==> src/rtl/black_bean_core_pkg.sv <==
// -----------------------------------------------------------------------------
// black_bean_core_pkg
// Shared definitions for the black_bean 8-bit accumulator/register CPU:
// datapath width, register-index width, opcode encoding, FSM state encoding
// and a helper that tells whether an opcode carries a second (operand) byte.
//
// Optional feature macro: BLACK_BEAN_HALT_EN
//   defined   -> the HALT state exists and opcode F stops the core
//   undefined -> no HALT state; opcode F is a one-byte NOP
// -----------------------------------------------------------------------------
package black_bean_core_pkg;

   localparam int DATA_WIDTH = 8;
   localparam int REG_IDX_W  = 2;
   localparam int NUM_REGS   = 1 << REG_IDX_W;

   // Every 4-bit value is named so a cast from the instruction byte is always legal.
   typedef enum logic [3:0] {
      OP_NOP  = 4'h0,
      OP_LDI  = 4'h1,
      OP_LD   = 4'h2,
      OP_ST   = 4'h3,
      OP_MOV  = 4'h4,
      OP_ADD  = 4'h5,
      OP_SUB  = 4'h6,
      OP_AND  = 4'h7,
      OP_OR   = 4'h8,
      OP_XOR  = 4'h9,
      OP_NOT  = 4'hA,
      OP_JMP  = 4'hB,
      OP_JZ   = 4'hC,
      OP_JC   = 4'hD,
      OP_RSVD = 4'hE,
      OP_HALT = 4'hF
   } op_e;

`ifdef BLACK_BEAN_HALT_EN
   typedef enum logic [1:0] {
      ST_FETCH   = 2'd0,
      ST_OPERAND = 2'd1,
      ST_EXEC    = 2'd2,
      ST_HALT    = 2'd3
   } state_e;
`else
   typedef enum logic [1:0] {
      ST_FETCH   = 2'd0,
      ST_OPERAND = 2'd1,
      ST_EXEC    = 2'd2
   } state_e;
`endif

   // Ops whose second byte is an immediate or an address.
   function automatic logic is_two_byte(input op_e op);
      return (op inside {OP_LDI, OP_LD, OP_ST, OP_JMP, OP_JZ, OP_JC});
   endfunction

endpackage

==> src/rtl/black_bean_core_if.sv <==
// -----------------------------------------------------------------------------
// black_bean_core_if
// Unified memory port shared by instruction fetch and data load/store.
//   IO_MEM_R_DATA  memory -> core, combinational read of IO_MEM_ADDR
//   IO_MEM_W_DATA  core -> memory, store data
//   IO_MEM_ADDR    core -> memory, address
//   IO_MEM_R_EN    core -> memory, read-sample indication (informational)
//   IO_MEM_W_EN    core -> memory, one-cycle write strobe per store
// Modports: master (core side), slave (memory side).
// -----------------------------------------------------------------------------
interface black_bean_core_if;
   import black_bean_core_pkg::*;

   logic [DATA_WIDTH-1:0] IO_MEM_R_DATA;
   logic [DATA_WIDTH-1:0] IO_MEM_W_DATA;
   logic [DATA_WIDTH-1:0] IO_MEM_ADDR;
   logic                  IO_MEM_R_EN;
   logic                  IO_MEM_W_EN;

   modport master (
      input  IO_MEM_R_DATA,
      output IO_MEM_W_DATA,
      output IO_MEM_ADDR,
      output IO_MEM_R_EN,
      output IO_MEM_W_EN
   );

   modport slave (
      output IO_MEM_R_DATA,
      input  IO_MEM_W_DATA,
      input  IO_MEM_ADDR,
      input  IO_MEM_R_EN,
      input  IO_MEM_W_EN
   );

endinterface

==> src/rtl/black_bean_core_alu.sv <==
// -----------------------------------------------------------------------------
// black_bean_alu
// Purely combinational ALU for the register-register ops MOV..NOT.
//   op     in   opcode (only 4..A are meaningful here)
//   a      in   rd operand
//   b      in   rs operand
//   result out  value written back to rd
//   carry  out  ADD carry-out / SUB borrow, 0 for the logic ops
//   zero   out  result == 0
// -----------------------------------------------------------------------------
module black_bean_alu
   import black_bean_core_pkg::*;
(
   input  op_e                   op,
   input  logic [DATA_WIDTH-1:0] a,
   input  logic [DATA_WIDTH-1:0] b,
   output logic [DATA_WIDTH-1:0] result,
   output logic                  carry,
   output logic                  zero
);

   // One extra bit on ADD/SUB captures carry-out, and for subtraction that
   // top bit is set exactly when a < b, i.e. it is the borrow.
   always_comb begin
      result = '0;
      carry  = 1'b0;
      case (op)
         OP_MOV:  result = b;
         OP_ADD:  {carry, result} = {1'b0, a} + {1'b0, b};
         OP_SUB:  {carry, result} = {1'b0, a} - {1'b0, b};
         OP_AND:  result = a & b;
         OP_OR:   result = a | b;
         OP_XOR:  result = a ^ b;
         OP_NOT:  result = ~a;
         default: result = '0;
      endcase
   end

   assign zero = (result == '0);

endmodule

==> src/rtl/black_bean_core.sv <==
// -----------------------------------------------------------------------------
// black_bean_core
// Multi-cycle 8-bit register CPU: FETCH -> [OPERAND] -> EXEC -> FETCH.
// One-byte ops take 2 cycles, two-byte ops 3 cycles.
//   clk       in   rising-edge clock
//   rst       in   asynchronous active-high reset
//   mem_bus   master modport of black_bean_core_if (unified memory port)
//   o_halted  out  core stopped (always 0 when HALT is not built)
// Parameters: DATA_WIDTH (8), RESET_PC (8'h00).
// Optional feature macro: BLACK_BEAN_HALT_EN (opcode F halts the core).
// -----------------------------------------------------------------------------
module black_bean_core #(
   parameter int                                 DATA_WIDTH = black_bean_core_pkg::DATA_WIDTH,
   parameter logic [DATA_WIDTH-1:0]              RESET_PC   = '0
) (
   input  logic               clk,
   input  logic               rst,
   black_bean_core_if.master  mem_bus,
   output logic               o_halted
);
   import black_bean_core_pkg::*;

   state_e                state_q;
   state_e                state_d;
   logic [DATA_WIDTH-1:0] pc_q;
   logic [DATA_WIDTH-1:0] ir_q;
   logic [DATA_WIDTH-1:0] opr_q;
   logic [DATA_WIDTH-1:0] regs_q [NUM_REGS];
   logic                  z_q;
   logic                  c_q;

   op_e                   cur_op;
   op_e                   fetch_op;
   logic [REG_IDX_W-1:0]  rd_idx;
   logic [REG_IDX_W-1:0]  rs_idx;
   logic [DATA_WIDTH-1:0] alu_result;
   logic                  alu_carry;
   logic                  alu_zero;

   assign cur_op   = op_e'(ir_q[7:4]);
   assign fetch_op = op_e'(mem_bus.IO_MEM_R_DATA[7:4]);
   assign rd_idx   = ir_q[3:2];
   assign rs_idx   = ir_q[1:0];

   black_bean_alu u_alu (
      .op     (cur_op),
      .a      (regs_q[rd_idx]),
      .b      (regs_q[rs_idx]),
      .result (alu_result),
      .carry  (alu_carry),
      .zero   (alu_zero)
   );

   // State register; reset drops straight into FETCH so the first fetch from
   // RESET_PC happens in the cycle after reset is released.
   always_ff @(posedge clk or posedge rst) begin
      if (rst) begin
         state_q <= ST_FETCH;
      end else begin
         state_q <= state_d;
      end
   end

   // Next-state logic. In FETCH the opcode is still on the read bus, not yet
   // in IR, so the one/two-byte decision looks at the incoming byte.
   always_comb begin
      state_d = state_q;
      case (state_q)
         ST_FETCH:   state_d = is_two_byte(fetch_op) ? ST_OPERAND : ST_EXEC;
         ST_OPERAND: state_d = ST_EXEC;
         ST_EXEC: begin
`ifdef BLACK_BEAN_HALT_EN
            state_d = (cur_op == OP_HALT) ? ST_HALT : ST_FETCH;
`else
            state_d = ST_FETCH;
`endif
         end
`ifdef BLACK_BEAN_HALT_EN
         ST_HALT:    state_d = ST_HALT;
`endif
         default:    state_d = ST_FETCH;
      endcase
   end

   // Memory port and status outputs, purely from state and registers. The
   // default address is PC, which also gives RESET_PC on the bus while reset
   // is held. Only EXEC of LD/ST redirects the address to the operand byte.
   always_comb begin
      mem_bus.IO_MEM_ADDR   = pc_q;
      mem_bus.IO_MEM_W_DATA = '0;
      mem_bus.IO_MEM_R_EN   = 1'b0;
      mem_bus.IO_MEM_W_EN   = 1'b0;
      o_halted              = 1'b0;
      case (state_q)
         ST_FETCH, ST_OPERAND: mem_bus.IO_MEM_R_EN = 1'b1;
         ST_EXEC: begin
            if (cur_op == OP_LD) begin
               mem_bus.IO_MEM_ADDR = opr_q;
               mem_bus.IO_MEM_R_EN = 1'b1;
            end else if (cur_op == OP_ST) begin
               mem_bus.IO_MEM_ADDR   = opr_q;
               mem_bus.IO_MEM_W_DATA = regs_q[rd_idx];
               mem_bus.IO_MEM_W_EN   = 1'b1;
            end
         end
`ifdef BLACK_BEAN_HALT_EN
         ST_HALT: o_halted = 1'b1;
`endif
         default: ;
      endcase
   end

   // Architectural state updates. PC wraps naturally at 8 bits, so an operand
   // sitting at 0x00 after an opcode at 0xFF needs no special handling.
   // MOV writes rd but leaves flags alone; ops 5..A update both Z and C.
   // Branches only reload PC, which already points past the operand byte.
   always_ff @(posedge clk or posedge rst) begin
      if (rst) begin
         pc_q   <= RESET_PC;
         ir_q   <= '0;
         opr_q  <= '0;
         z_q    <= 1'b0;
         c_q    <= 1'b0;
         for (int i = 0; i < NUM_REGS; i++) begin
            regs_q[i] <= '0;
         end
      end else begin
         case (state_q)
            ST_FETCH: begin
               ir_q <= mem_bus.IO_MEM_R_DATA;
               pc_q <= pc_q + 1'b1;
            end
            ST_OPERAND: begin
               opr_q <= mem_bus.IO_MEM_R_DATA;
               pc_q  <= pc_q + 1'b1;
            end
            ST_EXEC: begin
               case (cur_op)
                  OP_LDI: regs_q[rd_idx] <= opr_q;
                  OP_LD:  regs_q[rd_idx] <= mem_bus.IO_MEM_R_DATA;
                  OP_MOV: regs_q[rd_idx] <= alu_result;
                  OP_ADD, OP_SUB, OP_AND, OP_OR, OP_XOR, OP_NOT: begin
                     regs_q[rd_idx] <= alu_result;
                     z_q            <= alu_zero;
                     c_q            <= alu_carry;
                  end
                  OP_JMP: pc_q <= opr_q;
                  OP_JZ:  if (z_q) pc_q <= opr_q;
                  OP_JC:  if (c_q) pc_q <= opr_q;
                  default: ;
               endcase
            end
            default: ;
         endcase
      end
   end

endmodule

==> src/flat_wrapper.sv <==
// flat-port wrapper written by rule: the top's interface ports become plain ports
module black_bean_core_flat import black_bean_core_pkg::*;
#(
   parameter int                                 DATA_WIDTH = black_bean_core_pkg::DATA_WIDTH,
   parameter logic [DATA_WIDTH-1:0]              RESET_PC   = '0
)
  (clk, rst, o_halted, mem_bus_IO_MEM_R_DATA, mem_bus_IO_MEM_W_DATA, mem_bus_IO_MEM_ADDR, mem_bus_IO_MEM_R_EN, mem_bus_IO_MEM_W_EN);
  black_bean_core_if mem_bus_i ();
  input  logic clk;
  input  logic rst;
  output logic o_halted;
  input wire logic [$bits(mem_bus_i.IO_MEM_R_DATA)-1:0] mem_bus_IO_MEM_R_DATA;
  output wire logic [$bits(mem_bus_i.IO_MEM_W_DATA)-1:0] mem_bus_IO_MEM_W_DATA;
  output wire logic [$bits(mem_bus_i.IO_MEM_ADDR)-1:0] mem_bus_IO_MEM_ADDR;
  output wire logic [$bits(mem_bus_i.IO_MEM_R_EN)-1:0] mem_bus_IO_MEM_R_EN;
  output wire logic [$bits(mem_bus_i.IO_MEM_W_EN)-1:0] mem_bus_IO_MEM_W_EN;
  assign mem_bus_i.IO_MEM_R_DATA = mem_bus_IO_MEM_R_DATA;
  assign mem_bus_IO_MEM_W_DATA = mem_bus_i.IO_MEM_W_DATA;
  assign mem_bus_IO_MEM_ADDR = mem_bus_i.IO_MEM_ADDR;
  assign mem_bus_IO_MEM_R_EN = mem_bus_i.IO_MEM_R_EN;
  assign mem_bus_IO_MEM_W_EN = mem_bus_i.IO_MEM_W_EN;
  black_bean_core #(.DATA_WIDTH(DATA_WIDTH), .RESET_PC(RESET_PC)) u_core (.clk(clk), .rst(rst), .mem_bus(mem_bus_i), .o_halted(o_halted));
endmodule
==> config.mk <==
export PLATFORM = ihp-sg13g2
export DESIGN_NAME = black_bean_core_flat
export DESIGN_NICKNAME = d
export VERILOG_FILES = /design/src/rtl/black_bean_core_pkg.sv /design/src/rtl/black_bean_core_if.sv /design/src/rtl/black_bean_core_alu.sv /design/src/rtl/black_bean_core.sv /design/src/flat_wrapper.sv
export SDC_FILE = /design/constraint.sdc
export NUM_CORES = 1
export LEC_CHECK = 0
export BUFFER_PORTS_ARGS = -buffer_cell sg13g2_buf_1
export CAP_MARGIN = 20
export CORE_ASPECT_RATIO = 1.25
export CORE_UTILIZATION = 50
export CTS_CLUSTER_SIZE = 5
export DETAILED_ROUTE_END_ITERATION = 8
export PLACE_DENSITY = 0.78
export SYNTH_ARGS = -nofsm -noshare
export SYNTH_HDL_FRONTEND = slang
export SYNTH_SLANG_ARGS = --single-unit
==> constraint.sdc <==
create_clock -name clk -period 4.58 [get_ports clk]
set_input_delay 0.687 -clock clk [delete_from_list [all_inputs] [get_ports clk]]
set_output_delay 0.687 -clock clk [all_outputs]
set_load 0.05 [all_outputs]
-- Yosys cells after proc, flatten, opt, wreduce, memory -nomap -nowiden
Index checks and enable logic that the tools add are counted.
- bits in registers: 60
- input port bits: 10
- output and inout port bits: 19
- word-level logic and storage cells: 89
- $add $sub $neg: 3
- $lt $le $gt $ge: 3
- equality and inequality tests: 24
- muxes and demuxes: 31
- bitwise logic cells: 6
- reduce and logical (&&, ||, !) cells: 12
- operators by type and width (operator ; count):
    8-bit 2-to-1 mux ; 13
    32-bit bitwise mux ; 3
    32-bit case mux with 3 select lines ; 1
    8-bit case mux with 7 select lines ; 1
    4-bit == test, second input constant ; 9
    8-bit binary-select mux with 2-bit select ; 2
    8-bit case mux with 3 select lines ; 1
    8-bit demux with 2-bit select ; 1
    4-bit by 2-bit == test with 1-bit output, second input constant ; 4
    4-bit by 3-bit == test with 1-bit output, second input constant ; 4
    8-bit case mux with 2 select lines ; 1
    8-bit by 8-bit adder with 9-bit output ; 1
    8-bit by 8-bit subtractor with 9-bit output ; 1
    8-bit by 1-bit adder with 8-bit output, second input constant ; 1
    8-bit bitwise AND ; 1
    4-bit by 1-bit == test with 1-bit output, second input constant ; 2
    8-bit zero test ; 1
    8-bit NOT ; 1
    8-bit OR ; 1
    8-bit bitwise XOR ; 1
    7-bit OR reduction ; 1
    3-bit greater-or-equal comparator, second input constant ; 2
    3-bit by 2-bit != test with 1-bit output, second input constant ; 2
    2-bit NOT with 3-bit output ; 2
    other kinds (17) ; 22

-- Logic depth before layout (Yosys ltp)
Gate-level depths: netlist (run 1).
- word-level depth: 8
- depth in mapped cells: 12

-- By module
From an unflattened synthesis (run 1), not the netlist that was laid out.
- cells, all modules: 534
- area total of the unflattened synthesis: 8006.5 um2
- by module, submodules not included (module ; times used ; cells each ; area an instance (um2) ; seq. area each (um2)):
    black_bean_core ; 1 ; 318 ; 5831.4 ; 2939.3
    black_bean_alu ; 1 ; 216 ; 2175.1 ; 0.0

-- Least setup slack after synthesis (run 1)
OpenSTA, ideal clock, no wires.
- path kind: reg-to-output
- start point: register u_core.ir_q[5]
- end point: output port mem_bus_IO_MEM_W_DATA[0]
- arrival: 1.381 ns
- data required time: 3.893 ns
- setup slack: 2.512 ns
- cell stages (with the launch flop): 7
- path buffers: 2
- cells stage by stage: dfrbpq_1 > buf_1 > inv_1 > nor4_1 > and2_1 > buf_1 > and2_1
- longest elaborated chain between the ends: 4
- elaborated cells between the ends (all ways): 5
- those cells by class: 2 x eq/ne; 3 x mux
- RTL lines (what ; line ; source):
    start: declaration ; black_bean_core.sv:26 ; logic [DATA_WIDTH-1:0] ir_q;
    start signal: assignment ; black_bean_core.sv:130 ; ir_q <= mem_bus.IO_MEM_R_DATA;
    4-bit by 2-bit == test with 1-bit output ; black_bean_core.sv:100 ; end else if (cur_op == OP_ST) begin
    8-bit 2-to-1 mux ; black_bean_core.sv:100 ;
    8-bit 2-to-1 mux * ; black_bean_core.sv:97 ; if (cur_op == OP_LD) begin
    8-bit 2-to-1 mux * ; black_bean_core.sv:94 ; case (state_q)
    end: declaration ; flat_wrapper.sv:13 ; output wire logic [$bits(mem_bus_i.IO_MEM_W_DATA)-1:0] mem_bus_IO_MEM_W_DATA;
Mark *: on every way between the ends. The rest lies on a longest branch, timed or not.

-- Worst setup path after layout (run 1)
- start point: register u_core.state_q[0]
- end point: output port mem_bus_IO_MEM_W_DATA[2]
- longest elaborated chain between the ends: 2
- RTL lines (what ; line ; source):
    start: declaration ; black_bean_core.sv:23 ; state_e state_q;
    start signal: assignment ; black_bean_core.sv:60 ; state_q <= state_d;
    2-bit == test ; black_bean_core.sv:94 ;
    8-bit 2-to-1 mux ; black_bean_core.sv:94 ;
No other way between the ends.

==> results of run 1 <==
worst max-delay path: stages (launching register included):
cell	delay, ns
dfrbpq_1	0.23
nand2b_1	0.15
nor4_1	0.59
and2_1	0.24
buf_1	0.17
and2_1	0.13
buf_1	0.21
logic make-up (layout without fill, tap and decap cells):
kind of cell	count (synthesis)	count (layout)	share of synthesized area
DFF	60	60	0.3724
muxes	53	53	0.1623
xor gates and xnor gates	11	11	0.02023
and+or+nand+nor	200	200	0.2154
other	1	1	0.0009194
AOI/OAI and AO/OA	122	122	0.1620
buffers and inverters	69	113	0.06689
per-layer routing:
metal / vias to the layer above / track usage / wire length [um]
Metal1: 1978 / - / -
Metal3: 217 / 0.1154 / 6166
Metal4: 0 / 0.004414 / 1269
Metal5: - / 0 / 0
Metal2: 1913 / 0.2435 / 8613
cell type report:
cell class | count | area, um^2
fillers | 842 | 6819
inverters | 26 | 141.5
multi-input cells | 386 | 4420
tie cells | 1 | 7.258
flip-flops and latches | 60 | 2939
repair buffers | 66 | 479.0
clock inverters | 4 | 21.77
clock buffers | 17 | 391.9
sequential cells by signal, summed over array words and instances, names as in the netlist:
signal          flops
u_core.state_q      2
u_core.opr_q        8
u_core.c_q          1
u_core.pc_q         8
u_core.z_q          1
u_core.regs_q      32
u_core.ir_q         8
placed cells by master (no fill, tap or decap), drive strengths merged, types with 17 or more instances in the layout:
cell    instances
buf            83
a221oi         20
a22oi          17
a21oi          40
and2           21
o21ai          36
mux2           37
nor2           56
nand2b         22
dfrbpq         60
nand2          39
inv            30
path summary, 6_finish.rpt:
check	cells after the start	to	slack [ns]
min in group asynchronous	2	u_core.ir_q[1]	0.66
hold / removal	1	u_core.pc_q[7]	0.31
max in group asynchronous	6	u_core.regs_q[4]	2.98
hold reg to reg	1	u_core.pc_q[7]	0.31
setup / recovery	6	mem_bus_IO_MEM_W_DATA[2]	1.85
setup reg to reg	11	u_core.regs_q[30]	2.14
power by group through the flow:
stage               Clock, mW  Sequential (mW)  Combinational, mW
floorplan                   0             1.09               1.33
global placement            0             1.14               1.53
detailed placement          0             1.15               1.57
CTS                     0.413             1.14               1.58
global route            0.438             1.16               1.76
finish                  0.411             1.14               1.61
per-stage QoR:
step	util	cell area, um^2	cells
global placement	0.5248	7987	539
global route	0.5520	8401	560
detailed placement	0.5248	7987	539
CTS	0.5520	8401	560
finish	0.5520	8401	560
floorplan	-	7894	516
==> flow_summary.html, run 1 <==
<table>
<tr><th>Metric</th><th>Value</th></tr>
<tr><th colspan="2">GRT</th></tr>
<tr><td>Number of antenna violations at the first check in global routing</td><td>0</td></tr>
<tr><td>Vias in the first global route</td><td>3913</td></tr>
<tr><td>Overall fraction of global-route tracks in use</td><td>0.08693</td></tr>
<tr><td>Pin count of the biggest net entering global routing</td><td>17</td></tr>
<tr><td>Wire length of the first global-routing pass</td><td>25730 um</td></tr>
<tr><td>Residual overflow from global routing</td><td>0</td></tr>
<tr><th colspan="2">Setup path</th></tr>
<tr><td>Worst path required time</td><td>3.89 ns</td></tr>
<tr><td>Largest fanout on the critical path</td><td>8</td></tr>
<tr><td>Kind of critical path</td><td>flip-flop to primary output</td></tr>
<tr><td>Critical path arrival</td><td>2.05 ns</td></tr>
<tr><td>Startpoint type of the worst setup path</td><td>flip-flop</td></tr>
<tr><td>Critical path origin</td><td>u_core.state_q[0]</td></tr>
<tr><td>CP endpoint kind</td><td>primary output</td></tr>
<tr><td>R2R Path Start</td><td>u_core.ir_q[3]</td></tr>
<tr><th colspan="2">Routing</th></tr>
<tr><td>Final routed wirelength across all metal layers</td><td>16050 um</td></tr>
<tr><td>Final ANT Viol Nets</td><td>0</td></tr>
<tr><td>DRC</td><td>0</td></tr>
<tr><td>Via count</td><td>4108</td></tr>
<tr><td>Routed vias/inst</td><td>7.336</td></tr>
<tr><td>Violation count after the first detailed-route iteration</td><td>464</td></tr>
<tr><td>First-pass iteration count of the detailed router</td><td>5</td></tr>
<tr><td>Final routed wire length divided by cell count</td><td>28.66 um</td></tr>
<tr><th colspan="2">Floorplan</th></tr>
<tr><td>N_taps</td><td>0</td></tr>
<tr><td>Number of placed I/O pins</td><td>29</td></tr>
<tr><td>Overall die area</td><td>0.02586 mm^2</td></tr>
<tr><td>Chip width</td><td>147.4 um</td></tr>
<tr><td>Number of core rows</td><td>36</td></tr>
<tr><td>DIE HEIGHT</td><td>175.5 um</td></tr>
<tr><td>Initial Utilization</td><td>0.5187</td></tr>
<tr><td>Core Box Area</td><td>0.01522 mm^2</td></tr>
<tr><th colspan="2">Pwr</th></tr>
<tr><td>Highest ir drop seen on vdd</td><td>0.004376 V</td></tr>
<tr><td>Combinational group share of total power</td><td>0.508</td></tr>
<tr><td>Power share of the clock group</td><td>0.130</td></tr>
<tr><td>Net Switching</td><td>1.215 mW</td></tr>
<tr><td>Leakage component of the power</td><td>469.5 nW</td></tr>
<tr><td>Pwr dens</td><td>375.9 mW/mm^2</td></tr>
<tr><td>Total power consumption of the routed design</td><td>3.158 mW</td></tr>
<tr><td>Sequential share of power</td><td>0.362</td></tr>
<tr><td>Power Internal</td><td>1.943 mW</td></tr>
<tr><td>Net switching share of the total power</td><td>0.3847</td></tr>
<tr><th colspan="2">Logic synthesis</th></tr>
<tr><td>Summed instance area of the synthesized netlist</td><td>0.007894 mm^2</td></tr>
<tr><td>List of most frequent post-synthesis cells</td><td>dfrbpq_1, nor2_1, a21oi_1</td></tr>
<tr><td>Most used DFF post-synth</td><td>dfrbpq_1</td></tr>
<tr><td>Gate count after technology mapping</td><td>516</td></tr>
<tr><td>Avg Inst Size Synth</td><td>15.30 um^2</td></tr>
<tr><td>Post-synthesis net count</td><td>526</td></tr>
<tr><td>Unique cell type count in the Yosys netlist</td><td>32</td></tr>
<tr><td>Area contributors post-synth</td><td>dfrbpq_1, mux2_1, mux4_1</td></tr>
<tr><td>Count of state elements after synthesis</td><td>60</td></tr>
<tr><td>Share of the synthesized area in the top cell type</td><td>0.3724</td></tr>
<tr><td>Total of warnings raised by yosys</td><td>1</td></tr>
<tr><td>Cell type contributing the most total cell area after synthesis</td><td>dfrbpq_1</td></tr>
<tr><td>Most numerous cell in the Yosys netlist</td><td>dfrbpq_1</td></tr>
<tr><td>Share of synthesized area occupied by flip-flops and latches</td><td>0.3724</td></tr>
<tr><th colspan="2">Clock network</th></tr>
<tr><td>Number of gates given a new drive strength after cts</td><td>0</td></tr>
<tr><td>Clock-pin slew reported for the worst setup and hold paths after clock tree synthesis</td><td>0.03 ns</td></tr>
<tr><td>Clock latency on the worst-skew pair</td><td>0.33 ns</td></tr>
<tr><td>Clock sinks</td><td>60</td></tr>
<tr><td>Root cell of the clock tree</td><td>buf_4</td></tr>
<tr><td>Number of CTS-inserted buffers</td><td>17</td></tr>
<tr><td>Setup Buffers After CTS</td><td>0</td></tr>
<tr><td>Buffer levels on the longest clock path</td><td>2</td></tr>
<tr><td>Number of H-tree branching levels</td><td>4</td></tr>
<tr><td>Number of hold-repair buffers added at the cts stage</td><td>0</td></tr>
<tr><td>CTS tree</td><td>done</td></tr>
<tr><th colspan="2">Timing</th></tr>
<tr><td>Hold_ws</td><td>0.3077 ns</td></tr>
<tr><td>Number of setup violations in the final report</td><td>0</td></tr>
<tr><td>Setup TNS</td><td>0 ns</td></tr>
<tr><td>Final worst path period share</td><td>0.5969</td></tr>
<tr><td>Number of max-fanout violations in the final report</td><td>1</td></tr>
<tr><td>RSZ-0062 raised after global routing</td><td>no</td></tr>
<tr><td>Count of final hold-check violations</td><td>0</td></tr>
<tr><td>Worst Slack Setup Final</td><td>1.846 ns</td></tr>
<tr><td>Count of final max-slew check failures</td><td>0</td></tr>
<tr><td>Headroom to the max-slew limit</td><td>0.7062</td></tr>
<tr><td>Final clock skew</td><td>0.004230 ns</td></tr>
<tr><td>Slew @ Worst Pin</td><td>0.7367 ns</td></tr>
<tr><td>Final min period</td><td>2.734 ns</td></tr>
<tr><td>Achievable Freq</td><td>365.8 MHz</td></tr>
<tr><th colspan="2">Layout</th></tr>
<tr><td>Count of antenna diodes in the layout</td><td>0</td></tr>
<tr><td>Layout Nets</td><td>568</td></tr>
<tr><td>Ratio of cells with drive above 1 in the final layout</td><td>0.03393</td></tr>
<tr><td>Area growth, synth to finish</td><td>6.412%</td></tr>
<tr><th colspan="2">Outcome</th></tr>
<tr><td>Violated checks</td><td>max-fanout violations</td></tr>
<tr><td>Result of the run</td><td>finished with violations</td></tr>
<tr><th colspan="2">Placement</th></tr>
<tr><td>Pre-CTS setup slack</td><td>2.168 ns</td></tr>
<tr><td>Routability-driven placement congestion ratio</td><td>0.4901</td></tr>
<tr><td>Count of port buffers added during placement</td><td>27</td></tr>
<tr><td>Post-detail-place hpwl</td><td>12690 um</td></tr>
<tr><th colspan="2">Min path</th></tr>
<tr><td>Worst hold-check path type</td><td>flip-flop to flip-flop</td></tr>
<tr><td>Hold Startpoint</td><td>u_core.pc_q[7]</td></tr>
<tr><th colspan="2">Job</th></tr>
<tr><td>Max-capacitance violation count</td><td>0</td></tr>
</table>
Power figures use the tool's default switching activity.
==> run 2: changes to the inputs <==
--- a/config.mk
+++ b/config.mk
@@ -5,13 +5,14 @@
 export SDC_FILE = /design/constraint.sdc
 export NUM_CORES = 1
 export LEC_CHECK = 0
+export ABC_AREA = 1
 export BUFFER_PORTS_ARGS = -buffer_cell sg13g2_buf_1
 export CAP_MARGIN = 20
 export CORE_ASPECT_RATIO = 1.25
 export CORE_UTILIZATION = 50
 export CTS_CLUSTER_SIZE = 5
 export DETAILED_ROUTE_END_ITERATION = 8
-export PLACE_DENSITY = 0.78
+export PLACE_DENSITY = 0.8
 export SYNTH_ARGS = -nofsm -noshare
 export SYNTH_HDL_FRONTEND = slang
 export SYNTH_SLANG_ARGS = --single-unit
==> constraint.sdc (replaced) <==
create_clock -name clk -period 2.2 [get_ports clk]
set_input_delay 0.33 -clock clk [delete_from_list [all_inputs] [get_ports clk]]
set_output_delay 0.33 -clock clk [all_outputs]
set_load 0.05 [all_outputs]
==> run 2 against run 1 <==
Effect of this change: the run still ends with max-fanout violations unresolved; sequential power rose by 120%; register-to-register slack got worse by 2.0 ns; wire length rose by 34%; setup slack got worse by 1.7 ns; design area rose by 24%; synthesized area rose by 17%; global-route usage rose by 1.7 points; highest routed layer is now Metal5.
==> flow_summary.html, run 2 <==
<table>
<tr><th>Metric</th><th>Value</th></tr>
<tr><th colspan="2">Logic synthesis</th></tr>
<tr><td>Unique cell type count in the Yosys netlist</td><td>34 (+6.3%)</td></tr>
<tr><td>Most numerous cell in the Yosys netlist</td><td>nand2_1</td></tr>
<tr><td>Cell type contributing the most total cell area after synthesis</td><td>dfrbpq_1</td></tr>
<tr><td>Gate count after technology mapping</td><td>796 (+54%)</td></tr>
<tr><td>Share of the synthesized area in the top cell type</td><td>0.3192 (-0.05315)</td></tr>
<tr><td>Post-synthesis net count</td><td>806 (+53%)</td></tr>
<tr><td>Total of warnings raised by yosys</td><td>1 (unchanged)</td></tr>
<tr><td>Summed instance area of the synthesized netlist</td><td>0.009210 mm^2 (+17%)</td></tr>
<tr><td>Most used DFF post-synth</td><td>dfrbpq_1</td></tr>
<tr><td>Share of synthesized area occupied by flip-flops and latches</td><td>0.3192 (-0.05315)</td></tr>
<tr><td>List of most frequent post-synthesis cells</td><td>nand2_1, inv_1, o21ai_1</td></tr>
<tr><td>Avg Inst Size Synth</td><td>11.57 um^2 (-24%)</td></tr>
<tr><td>Count of state elements after synthesis</td><td>60 (unchanged)</td></tr>
<tr><td>Area contributors post-synth</td><td>dfrbpq_1, nand2_1, o21ai_1</td></tr>
<tr><th colspan="2">Setup path</th></tr>
<tr><td>Register-to-Register Path Depth</td><td>20 (+9)</td></tr>
<tr><td>Kind of critical path</td><td>flip-flop to flip-flop</td></tr>
<tr><td>CP endpoint kind</td><td>flip-flop</td></tr>
<tr><td>Largest fanout on the critical path</td><td>7 (-1)</td></tr>
<tr><td>Critical path arrival</td><td>2.20 ns (+0.15 ns)</td></tr>
<tr><td>Worst path required time</td><td>2.37 ns (-1.52 ns)</td></tr>
<tr><td>Startpoint type of the worst setup path</td><td>flip-flop</td></tr>
<tr><th colspan="2">Pwr</th></tr>
<tr><td>Net Switching</td><td>3.291 mW (+170%)</td></tr>
<tr><td>Net switching share of the total power</td><td>0.4216 (+0.03688)</td></tr>
<tr><td>Highest ir drop seen on vdd</td><td>0.007072 V (+62%)</td></tr>
<tr><td>Leakage component of the power</td><td>518.5 nW (+10%)</td></tr>
<tr><td>Combinational group share of total power</td><td>0.485 (-0.023)</td></tr>
<tr><td>Sequential share of power</td><td>0.321 (-0.041)</td></tr>
<tr><td>Power Internal</td><td>4.514 mW (+130%)</td></tr>
<tr><td>Power share of the clock group</td><td>0.194 (+0.064)</td></tr>
<tr><td>Pwr dens</td><td>749.7 mW/mm^2 (+99%)</td></tr>
<tr><th colspan="2">GRT</th></tr>
<tr><td>Layer with the highest usage after global routing</td><td>Metal2</td></tr>
<tr><td>Vias in the first global route</td><td>5524 (+41%)</td></tr>
<tr><td>Global routing usage on Metal3</td><td>0.1557 (+0.04039)</td></tr>
<tr><td>Overall fraction of global-route tracks in use</td><td>0.1035 (+0.01661)</td></tr>
<tr><td>Number of antenna violations at the first check in global routing</td><td>0 (unchanged)</td></tr>
<tr><td>Metal2 Resource Use GR</td><td>0.2685 (+0.02499)</td></tr>
<tr><td>Metal4 Resource Use GR</td><td>0.002816 (-0.001598)</td></tr>
<tr><td>Residual overflow from global routing</td><td>0 (unchanged)</td></tr>
<tr><td>Wire length of the first global-routing pass</td><td>34470 um (+34%)</td></tr>
<tr><td>Pin count of the biggest net entering global routing</td><td>17 (unchanged)</td></tr>
<tr><th colspan="2">Routing</th></tr>
<tr><td>Metal3 wire len</td><td>9124 um (+48%)</td></tr>
<tr><td>First-pass iteration count of the detailed router</td><td>5 (unchanged)</td></tr>
<tr><td>Final routed wire length divided by cell count</td><td>24.27 um (-15%)</td></tr>
<tr><td>Routed vias/inst</td><td>6.595 (-10%)</td></tr>
<tr><td>Metal2 layer wirelength in the final routing</td><td>10450 um (+21%)</td></tr>
<tr><td>Final ANT Viol Nets</td><td>0 (unchanged)</td></tr>
<tr><td>Final routed wirelength across all metal layers</td><td>21430 um (+34%)</td></tr>
<tr><td>Via count</td><td>5823 (+42%)</td></tr>
<tr><td>Metal4 layer wire length in the routed design</td><td>1811 um (+43%)</td></tr>
<tr><td>DRC</td><td>0 (unchanged)</td></tr>
<tr><td>Violation count after the first detailed-route iteration</td><td>555 (+20%)</td></tr>
<tr><th colspan="2">Timing</th></tr>
<tr><td>Number of setup violations in the final report</td><td>0 (unchanged)</td></tr>
<tr><td>Final min period</td><td>2.035 ns</td></tr>
<tr><td>Count of final max-slew check failures</td><td>0 (unchanged)</td></tr>
<tr><td>Slew @ Worst Pin</td><td>0.3553 ns (-0.3814 ns)</td></tr>
<tr><td>Worst Slack Setup Final</td><td>0.1648 ns (-1.681 ns)</td></tr>
<tr><td>Hold_ws</td><td>0.2639 ns (-0.04374 ns)</td></tr>
<tr><td>Headroom to the max-slew limit</td><td>0.8583 (+0.1521)</td></tr>
<tr><td>Count of final hold-check violations</td><td>0 (unchanged)</td></tr>
<tr><td>Number of max-fanout violations in the final report</td><td>1 (unchanged)</td></tr>
<tr><td>Final worst path period share</td><td>0.9251</td></tr>
<tr><td>Final clock skew</td><td>0.008125 ns (+0.003895 ns)</td></tr>
<tr><td>Achievable Freq</td><td>491.3 MHz</td></tr>
<tr><th colspan="2">Layout</th></tr>
<tr><td>Layout Nets</td><td>891 (+57%)</td></tr>
<tr><td>Number of fill cells</td><td>1016 (+21%)</td></tr>
<tr><td>Flip-flop count of the largest register, all copies and words added</td><td>32 (unchanged)</td></tr>
<tr><td>Final core utilization</td><td>0.5838 (+0.03186)</td></tr>
<tr><td>Largest register by flop count</td><td>u_core.regs_q</td></tr>
<tr><td>Leading cell types in the layout, fill and taps excluded</td><td>nand2_1, inv_1, buf_1</td></tr>
<tr><td>Most common library cell in the layout ignoring fill and taps</td><td>nand2_1</td></tr>
<tr><td>Area growth, synth to finish</td><td>13.04%</td></tr>
<tr><td>Count of antenna diodes in the layout</td><td>0 (unchanged)</td></tr>
<tr><td>Ratio of cells with drive above 1 in the final layout</td><td>0.07588 (+0.04195)</td></tr>
<tr><th colspan="2">Floorplan</th></tr>
<tr><td>Number of placed I/O pins</td><td>29 (unchanged)</td></tr>
<tr><td>DIE HEIGHT</td><td>186.7 um (+6.4%)</td></tr>
<tr><td>Number of core rows</td><td>39 (+8.3%)</td></tr>
<tr><td>N_taps</td><td>0 (unchanged)</td></tr>
<tr><td>Core Box Area</td><td>0.01783 mm^2 (+17%)</td></tr>
<tr><td>Chip width</td><td>156.4 um (+6.1%)</td></tr>
<tr><td>Initial Utilization</td><td>0.5165 (-0.002234)</td></tr>
<tr><td>Overall die area</td><td>0.02920 mm^2 (+13%)</td></tr>
<tr><th colspan="2">Placement</th></tr>
<tr><td>Pre-CTS setup slack</td><td>0.1001 ns (-2.067 ns)</td></tr>
<tr><td>Post-detail-place hpwl</td><td>16850 um (+33%)</td></tr>
<tr><td>Count of port buffers added during placement</td><td>27 (unchanged)</td></tr>
<tr><td>Routability-driven placement congestion ratio</td><td>0.4878 (-0.47%)</td></tr>
<tr><th colspan="2">Clock network</th></tr>
<tr><td>Number of hold-repair buffers added at the cts stage</td><td>0 (unchanged)</td></tr>
<tr><td>Clock sinks</td><td>60 (unchanged)</td></tr>
<tr><td>Clock-pin slew reported for the worst setup and hold paths after clock tree synthesis</td><td>0.03 ns (about the same)</td></tr>
<tr><td>Buffer levels on the longest clock path</td><td>2 (unchanged)</td></tr>
<tr><td>Clock latency on the worst-skew pair</td><td>0.30 ns (-0.03 ns)</td></tr>
<tr><td>Number of CTS-inserted buffers</td><td>17 (unchanged)</td></tr>
<tr><td>Root cell of the clock tree</td><td>buf_8</td></tr>
<tr><td>Number of H-tree branching levels</td><td>4 (unchanged)</td></tr>
<tr><td>CTS tree</td><td>done</td></tr>
<tr><th colspan="2">Outcome</th></tr>
<tr><td>Result of the run</td><td>finished with violations</td></tr>
<tr><td>Violated checks</td><td>max-fanout violations</td></tr>
<tr><th colspan="2">Min path</th></tr>
<tr><td>Number of cells on the worst hold path</td><td>3 (+2)</td></tr>
<tr><td>Worst hold-check path type</td><td>input port to flip-flop</td></tr>
<tr><th colspan="2">Job</th></tr>
<tr><td>Max-capacitance violation count</td><td>0 (unchanged)</td></tr>
</table>
run 2: changes by cell type after synthesis, sizes merged, moves of 18 or more:
cell   change
and2      -18
o21ai     +36
mux2      -37
nand3     +32
inv       +79
a21oi     +24
nand2    +168
a22oi     +28
run 2: area by class of cell:
| class | count | area (um^2) | area share |
|---|---|---|---|
| clock buffers | 17 | 749.3 | 0.07198 |
| clock inverters | 4 | 21.77 | 0.002091 |
| repair buffers | 109 | 832.8 | 0.07999 |
| inverters | 105 | 595.1 | 0.05716 |
| flip-flops and latches | 60 | 2945 | 0.2829 |
| tie cells | 1 | 7.258 | 0.0006971 |
| multi-input cells | 587 | 5260 | 0.5052 |
run 2: cell families (layout without fill, tap and decap cells):
group	Yosys count	after routing	synth area share
buffers and inverters	148	235	0.1099
flip-flops	60	60	0.3192
AND/OR/NAND/NOR	360	360	0.3141
AO/OA/AOI/OAI	224	224	0.2512
other	1	1	0.0007882
XOR/XNOR	3	3	0.004729
run 2: path summary, 6_finish.rpt:
path	start	endpoint	slack (ns)
min	mem_bus_IO_MEM_R_DATA[0]	u_core.ir_q[0]	0.26
max	u_core.ir_q[2]	u_core.regs_q[7]	0.16
min in group asynchronous	rst	u_core.state_q[1]	0.43
max in group asynchronous	rst	u_core.opr_q[4]	1.23
max reg2reg	u_core.ir_q[2]	u_core.regs_q[7]	0.16
min reg2reg	u_core.z_q	u_core.z_q	0.30
run 2: critical path, cell delays in order (launching register included):
cell and delay [ns]:
dfrbpq_2 0.23, nor2_2 0.13, buf_2 0.15, inv_1 0.05, o21ai_1 0.16, xnor2_1 0.22
buf_1 0.12, nand2_2 0.07, nand2_2 0.04, nand2_2 0.06, nand2_2 0.04, nand2_2 0.06
nand2_1 0.05, nand2_2 0.06, nand2_1 0.04, nand2_1 0.07, nand3_1 0.04, nand3_1 0.08
buf_4 0.10, nand2_1 0.05, a21oi_1 0.07
run 2: power by group through the flow:
stage	Sequential, mW	Combinational, mW	Clock (mW)
2_1_floorplan	2.36	2.91	0
3_3_place_gp	2.49	3.56	0
3_5_place_dp	2.49	3.62	0
4_1_cts	2.48	3.65	1.53
5_1_grt	2.54	4.23	1.58
6_report	2.50	3.79	1.51
run 2: per-layer routing:
layer,up-vias,share of wire
Metal1,2882,-
Metal2,2641,0.49
Metal3,292,0.43
Metal4,8,0.084
Metal5,-,0.0022
run 2: through the flow:
stage	cell area (um^2)	cells	setup TNS [ns]	total power [mW]
floorplan	9210	796	0	5.270
global placement	9573	858	0	6.047
detailed placement	9573	858	0	6.109
CTS	10340	879	0	7.667
global route	10410	883	-0.01037	8.353
finish	10410	883	0	7.806
run 2: what timing repair did:
action | 4_1_cts | 5_1_grt
setup buffers | 0 | 4
setup endpoints to repair | 0 | 13
gates resized for setup | 0 | 10
hold endpoints to repair | 0 | 0
==> run 3: changes to the inputs <==
==> constraint.sdc (replaced) <==
create_clock -name clk -period 2.2 [get_ports clk]
set_input_delay 0.22 -clock clk [delete_from_list [all_inputs] [get_ports clk]]
set_output_delay 0.22 -clock clk [all_outputs]
set_load 0.05 [all_outputs]
==> run 3 against run 2 <==
Effect of this change: the flow still finishes with violations (max-fanout violations); clock power about the same; critical path depth up 1; first-iteration DRC count down 5.0%; non-clock buffer count unchanged; total power down 0.20%; setup slack better by 0.015 ns; design area down 0.19%; clock-buffer cell count unchanged; wire length down 0.36%; sequential share of layout area up 0.054 points; fmax up 0.74%; critical path type unchanged; highest routed layer unchanged.
==> flow_summary.html, run 3 (synthesized netlist as in run 2, its figures left out) <==
<table>
<tr><th>Metric</th><th>Value</th></tr>
<tr><th colspan="2">Outcome</th></tr>
<tr><td>Result of the run</td><td>finished with violations</td></tr>
<tr><td>Violated checks</td><td>max-fanout violations</td></tr>
<tr><th colspan="2">Setup path</th></tr>
<tr><td>Slowest cell on crit path</td><td>xnor2_1</td></tr>
<tr><td>Stages on worst setup path</td><td>21 (+5.0%)</td></tr>
<tr><td>Internal reg-to-reg setup slack</td><td>0.18 ns (about the same)</td></tr>
<tr><td>CP endpoint kind</td><td>flip-flop</td></tr>
<tr><td>Worst Path Buf+Inv</td><td>4 (unchanged)</td></tr>
<tr><td>Worst path required time</td><td>2.36 ns (about the same)</td></tr>
<tr><td>Startpoint type of the worst setup path</td><td>flip-flop</td></tr>
<tr><td>Crit path top cell by count</td><td>nand2_1</td></tr>
<tr><td>Crit path max-delay family</td><td>simple AND/OR/NAND/NOR gates</td></tr>
<tr><td>Highest cell delay on the worst timing path</td><td>0.21 ns (-0.02 ns)</td></tr>
<tr><td>Critical path arrival</td><td>2.18 ns (-0.02 ns)</td></tr>
<tr><td>List of cells traversed by the critical path</td><td>inv_1 -&gt; buf_1 -&gt; o21ai_1 -&gt; a21o_1 -&gt; nand2_1 -&gt; xnor2_1 -&gt; inv_2 -&gt; nand2_2 -&gt; nand2_1 -&gt; nand2_2 -&gt; nand2_1 -&gt; nand2_2 -&gt; nand2_1 -&gt; nand2_2 -&gt; nand2_1 -&gt; nand2_1 -&gt; nand3_1 -&gt; nand3_1 -&gt; buf_4 -&gt; nand2_1 -&gt; a21oi_1</td></tr>
<tr><td>Largest fanout on the critical path</td><td>7 (unchanged)</td></tr>
<tr><td>Kind of critical path</td><td>flip-flop to flip-flop</td></tr>
<tr><td>Register-to-Register Path Depth</td><td>21 (+5.0%)</td></tr>
<tr><th colspan="2">Clock network</th></tr>
<tr><td>Number of H-tree branching levels</td><td>4 (unchanged)</td></tr>
<tr><td>CTS tree</td><td>done</td></tr>
<tr><td>Clock latency on the worst-skew pair</td><td>0.29 ns (about the same)</td></tr>
<tr><td>Buffer levels on the longest clock path</td><td>2 (unchanged)</td></tr>
<tr><td>Number of CTS-inserted buffers</td><td>17 (unchanged)</td></tr>
<tr><td>Root cell of the clock tree</td><td>buf_8</td></tr>
<tr><td>Clock sinks</td><td>60 (unchanged)</td></tr>
<tr><td>Clock-pin slew reported for the worst setup and hold paths after clock tree synthesis</td><td>0.03 ns (about the same)</td></tr>
<tr><th colspan="2">Placement</th></tr>
<tr><td>Pre-CTS setup slack</td><td>0.07388 ns (-0.02623 ns)</td></tr>
<tr><td>Post-Place Cell Area</td><td>0.009562 mm^2 (-0.11%)</td></tr>
<tr><td>Post-detail-place hpwl</td><td>16880 um (+0.17%)</td></tr>
<tr><td>Count of port buffers added during placement</td><td>27 (unchanged)</td></tr>
<tr><td>Routability-driven placement congestion ratio</td><td>0.5045 (+3.4%)</td></tr>
<tr><th colspan="2">Timing</th></tr>
<tr><td>Final min period</td><td>2.020 ns (-0.01491 ns)</td></tr>
<tr><td>Number of setup violations in the final report</td><td>0 (unchanged)</td></tr>
<tr><td>Setup TNS</td><td>0 ns (unchanged)</td></tr>
<tr><td>Count of final max-slew check failures</td><td>0 (unchanged)</td></tr>
<tr><td>Number of max-fanout violations in the final report</td><td>1 (unchanged)</td></tr>
<tr><td>Slew @ Worst Pin</td><td>0.3707 ns (+0.01543 ns)</td></tr>
<tr><td>Final clock skew</td><td>0.006399 ns (-0.001727 ns)</td></tr>
<tr><td>RSZ-0062 raised after global routing</td><td>no</td></tr>
<tr><td>Final worst path period share</td><td>0.9183 (-0.006777)</td></tr>
<tr><td>Worst Slack Setup Final</td><td>0.1797 ns (+0.01491 ns)</td></tr>
<tr><td>Count of final hold-check violations</td><td>0 (unchanged)</td></tr>
<tr><td>Headroom to the max-slew limit</td><td>0.8522 (-0.006152)</td></tr>
<tr><td>Achievable Freq</td><td>495.0 MHz (+0.74%)</td></tr>
<tr><th colspan="2">Min path</th></tr>
<tr><td>Number of cells on the worst hold path</td><td>3 (unchanged)</td></tr>
<tr><td>Worst hold-check path type</td><td>input port to flip-flop</td></tr>
<tr><th colspan="2">GRT</th></tr>
<tr><td>Overall fraction of global-route tracks in use</td><td>0.1030 (-0.0005148)</td></tr>
<tr><td>Wire length of the first global-routing pass</td><td>34450 um (about the same)</td></tr>
<tr><td>Pin count of the biggest net entering global routing</td><td>17 (unchanged)</td></tr>
<tr><td>Residual overflow from global routing</td><td>0 (unchanged)</td></tr>
<tr><td>Number of antenna violations at the first check in global routing</td><td>0 (unchanged)</td></tr>
<tr><td>Vias in the first global route</td><td>5594 (+1.3%)</td></tr>
<tr><th colspan="2">Layout</th></tr>
<tr><td>Ratio of cells with drive above 1 in the final layout</td><td>0.07135 (-0.004530)</td></tr>
<tr><td>Area growth, synth to finish</td><td>12.83%</td></tr>
<tr><td>Largest register by flop count</td><td>u_core.regs_q</td></tr>
<tr><td>Flip-flop count of the largest register, all copies and words added</td><td>32 (unchanged)</td></tr>
<tr><td>Layout Nets</td><td>891 (unchanged)</td></tr>
<tr><td>Count of antenna diodes in the layout</td><td>0 (unchanged)</td></tr>
<tr><td>Final core utilization</td><td>0.5827 (-0.001119)</td></tr>
<tr><td>Total non-filler cell area in the finished layout</td><td>0.01039 mm^2 (-0.19%)</td></tr>
<tr><td>Most common library cell in the layout ignoring fill and taps</td><td>nand2_1</td></tr>
<tr><td>Leading cell types in the layout, fill and taps excluded</td><td>nand2_1, inv_1, buf_1</td></tr>
<tr><th colspan="2">Routing</th></tr>
<tr><td>DRC</td><td>0 (unchanged)</td></tr>
<tr><td>Final ANT Viol Nets</td><td>0 (unchanged)</td></tr>
<tr><td>Final routed wirelength across all metal layers</td><td>21360 um (-0.36%)</td></tr>
<tr><td>Routed vias/inst</td><td>6.569 (-0.39%)</td></tr>
<tr><td>First-pass iteration count of the detailed router</td><td>5 (unchanged)</td></tr>
<tr><td>Final routed wire length divided by cell count</td><td>24.19 um (-0.36%)</td></tr>
<tr><td>Via count</td><td>5800 (-0.39%)</td></tr>
<tr><td>Violation count after the first detailed-route iteration</td><td>527 (-5.0%)</td></tr>
<tr><th colspan="2">Floorplan</th></tr>
<tr><td>Core Box Area</td><td>0.01783 mm^2 (unchanged)</td></tr>
<tr><td>Overall die area</td><td>0.02920 mm^2 (unchanged)</td></tr>
<tr><td>DIE HEIGHT</td><td>186.7 um (unchanged)</td></tr>
<tr><td>Initial Utilization</td><td>0.5165 (unchanged)</td></tr>
<tr><td>Chip width</td><td>156.4 um (unchanged)</td></tr>
<tr><td>N_taps</td><td>0 (unchanged)</td></tr>
<tr><td>Number of core rows</td><td>39 (unchanged)</td></tr>
<tr><td>Number of placed I/O pins</td><td>29 (unchanged)</td></tr>
<tr><th colspan="2">Pwr</th></tr>
<tr><td>Pwr dens</td><td>749.7 mW/mm^2 (about the same)</td></tr>
<tr><td>Sequential share of power</td><td>0.323 (+0.002)</td></tr>
<tr><td>Power share of the clock group</td><td>0.193 (about the same)</td></tr>
<tr><td>Net Switching</td><td>3.297 mW (+0.21%)</td></tr>
<tr><td>Highest ir drop seen on vdd</td><td>0.008807 V (+25%)</td></tr>
<tr><td>Total power consumption of the routed design</td><td>7.790 mW (-0.20%)</td></tr>
<tr><td>Combinational group share of total power</td><td>0.484 (about the same)</td></tr>
<tr><td>Leakage component of the power</td><td>515.0 nW (-0.66%)</td></tr>
<tr><td>Net switching share of the total power</td><td>0.4233 (+0.001722)</td></tr>
<tr><td>Power Internal</td><td>4.492 mW (-0.50%)</td></tr>
<tr><th colspan="2">Job</th></tr>
<tr><td>Max-capacitance violation count</td><td>0 (unchanged)</td></tr>
</table>
run 3: cell types whose count changed in the layout (fill, tap and decap cells not counted):
cell	change
a21oi_1	+1
nor2_2	+1
nor2_1	-1
a21oi_2	-1
buf_2	-3
inv_2	+1
inv_1	-1
buf_1	+5
buf_4	-2
run 3: repair_timing:
action | in CTS | in global routing
setup buffers | 0 | 4
endpoints found under the setup margin | 0 | 16
hold buffers | 0 | 0
gates resized for setup | 0 | 10
run 3: area by class of cell:
cell class	count	area (um^2)
Clock inverter	4	21.77
Fill cell	1027	7441
Tie cell	1	7.258
Clock buffer	17	749.3
Timing Repair Buffer	109	812.9
Multi-Input combinational cell	587	5258
Inverter	105	596.9
Sequential cell	60	2945
run 3: power by group through the flow:
stage | Clock (mW) | Sequential [mW] | Combinational [mW]
5_1_grt | 1.57 | 2.57 | 4.21
6_report | 1.51 | 2.52 | 3.77
3_5_place_dp | 0 | 2.51 | 3.62
2_1_floorplan | 0 | 2.36 | 2.91
3_3_place_gp | 0 | 2.51 | 3.56
4_1_cts | 1.52 | 2.50 | 3.65
run 3: routing by layer:
layer	vias up	global-route usage	wire length, um
Metal5	-	0	53
Metal2	2616	0.2583	10310
Metal4	8	0.004380	1760
Metal3	291	0.1606	9229
Metal1	2885	-	-
run 3: through the flow:
step,std cells,hold WS [ns]
6_report,883,0.1654
3_3_place_gp,858,0.2903
5_1_grt,883,0.1554
2_1_floorplan,796,0.2694
4_1_cts,879,0.1479
3_5_place_dp,858,0.2962
run 3: path summary, 6_finish.rpt:
path                                     startpoint                end
setup reg to reg                     u_core.ir_q[1]  u_core.regs_q[23]
setup / recovery                     u_core.ir_q[1]  u_core.regs_q[23]
min in group asynchronous                       rst     u_core.pc_q[5]
hold / removal             mem_bus_IO_MEM_R_DATA[1]     u_core.ir_q[1]
max in group asynchronous                       rst  u_core.regs_q[16]
hold reg to reg                          u_core.z_q         u_core.z_q
run 3: worst min-delay path: cells and delay by family:
family	cells	cell delay [ns]
buffers and inverters	1	0.10
AND/OR/NAND/NOR	1	0.06
AO/OA/AOI/OAI	1	0.04
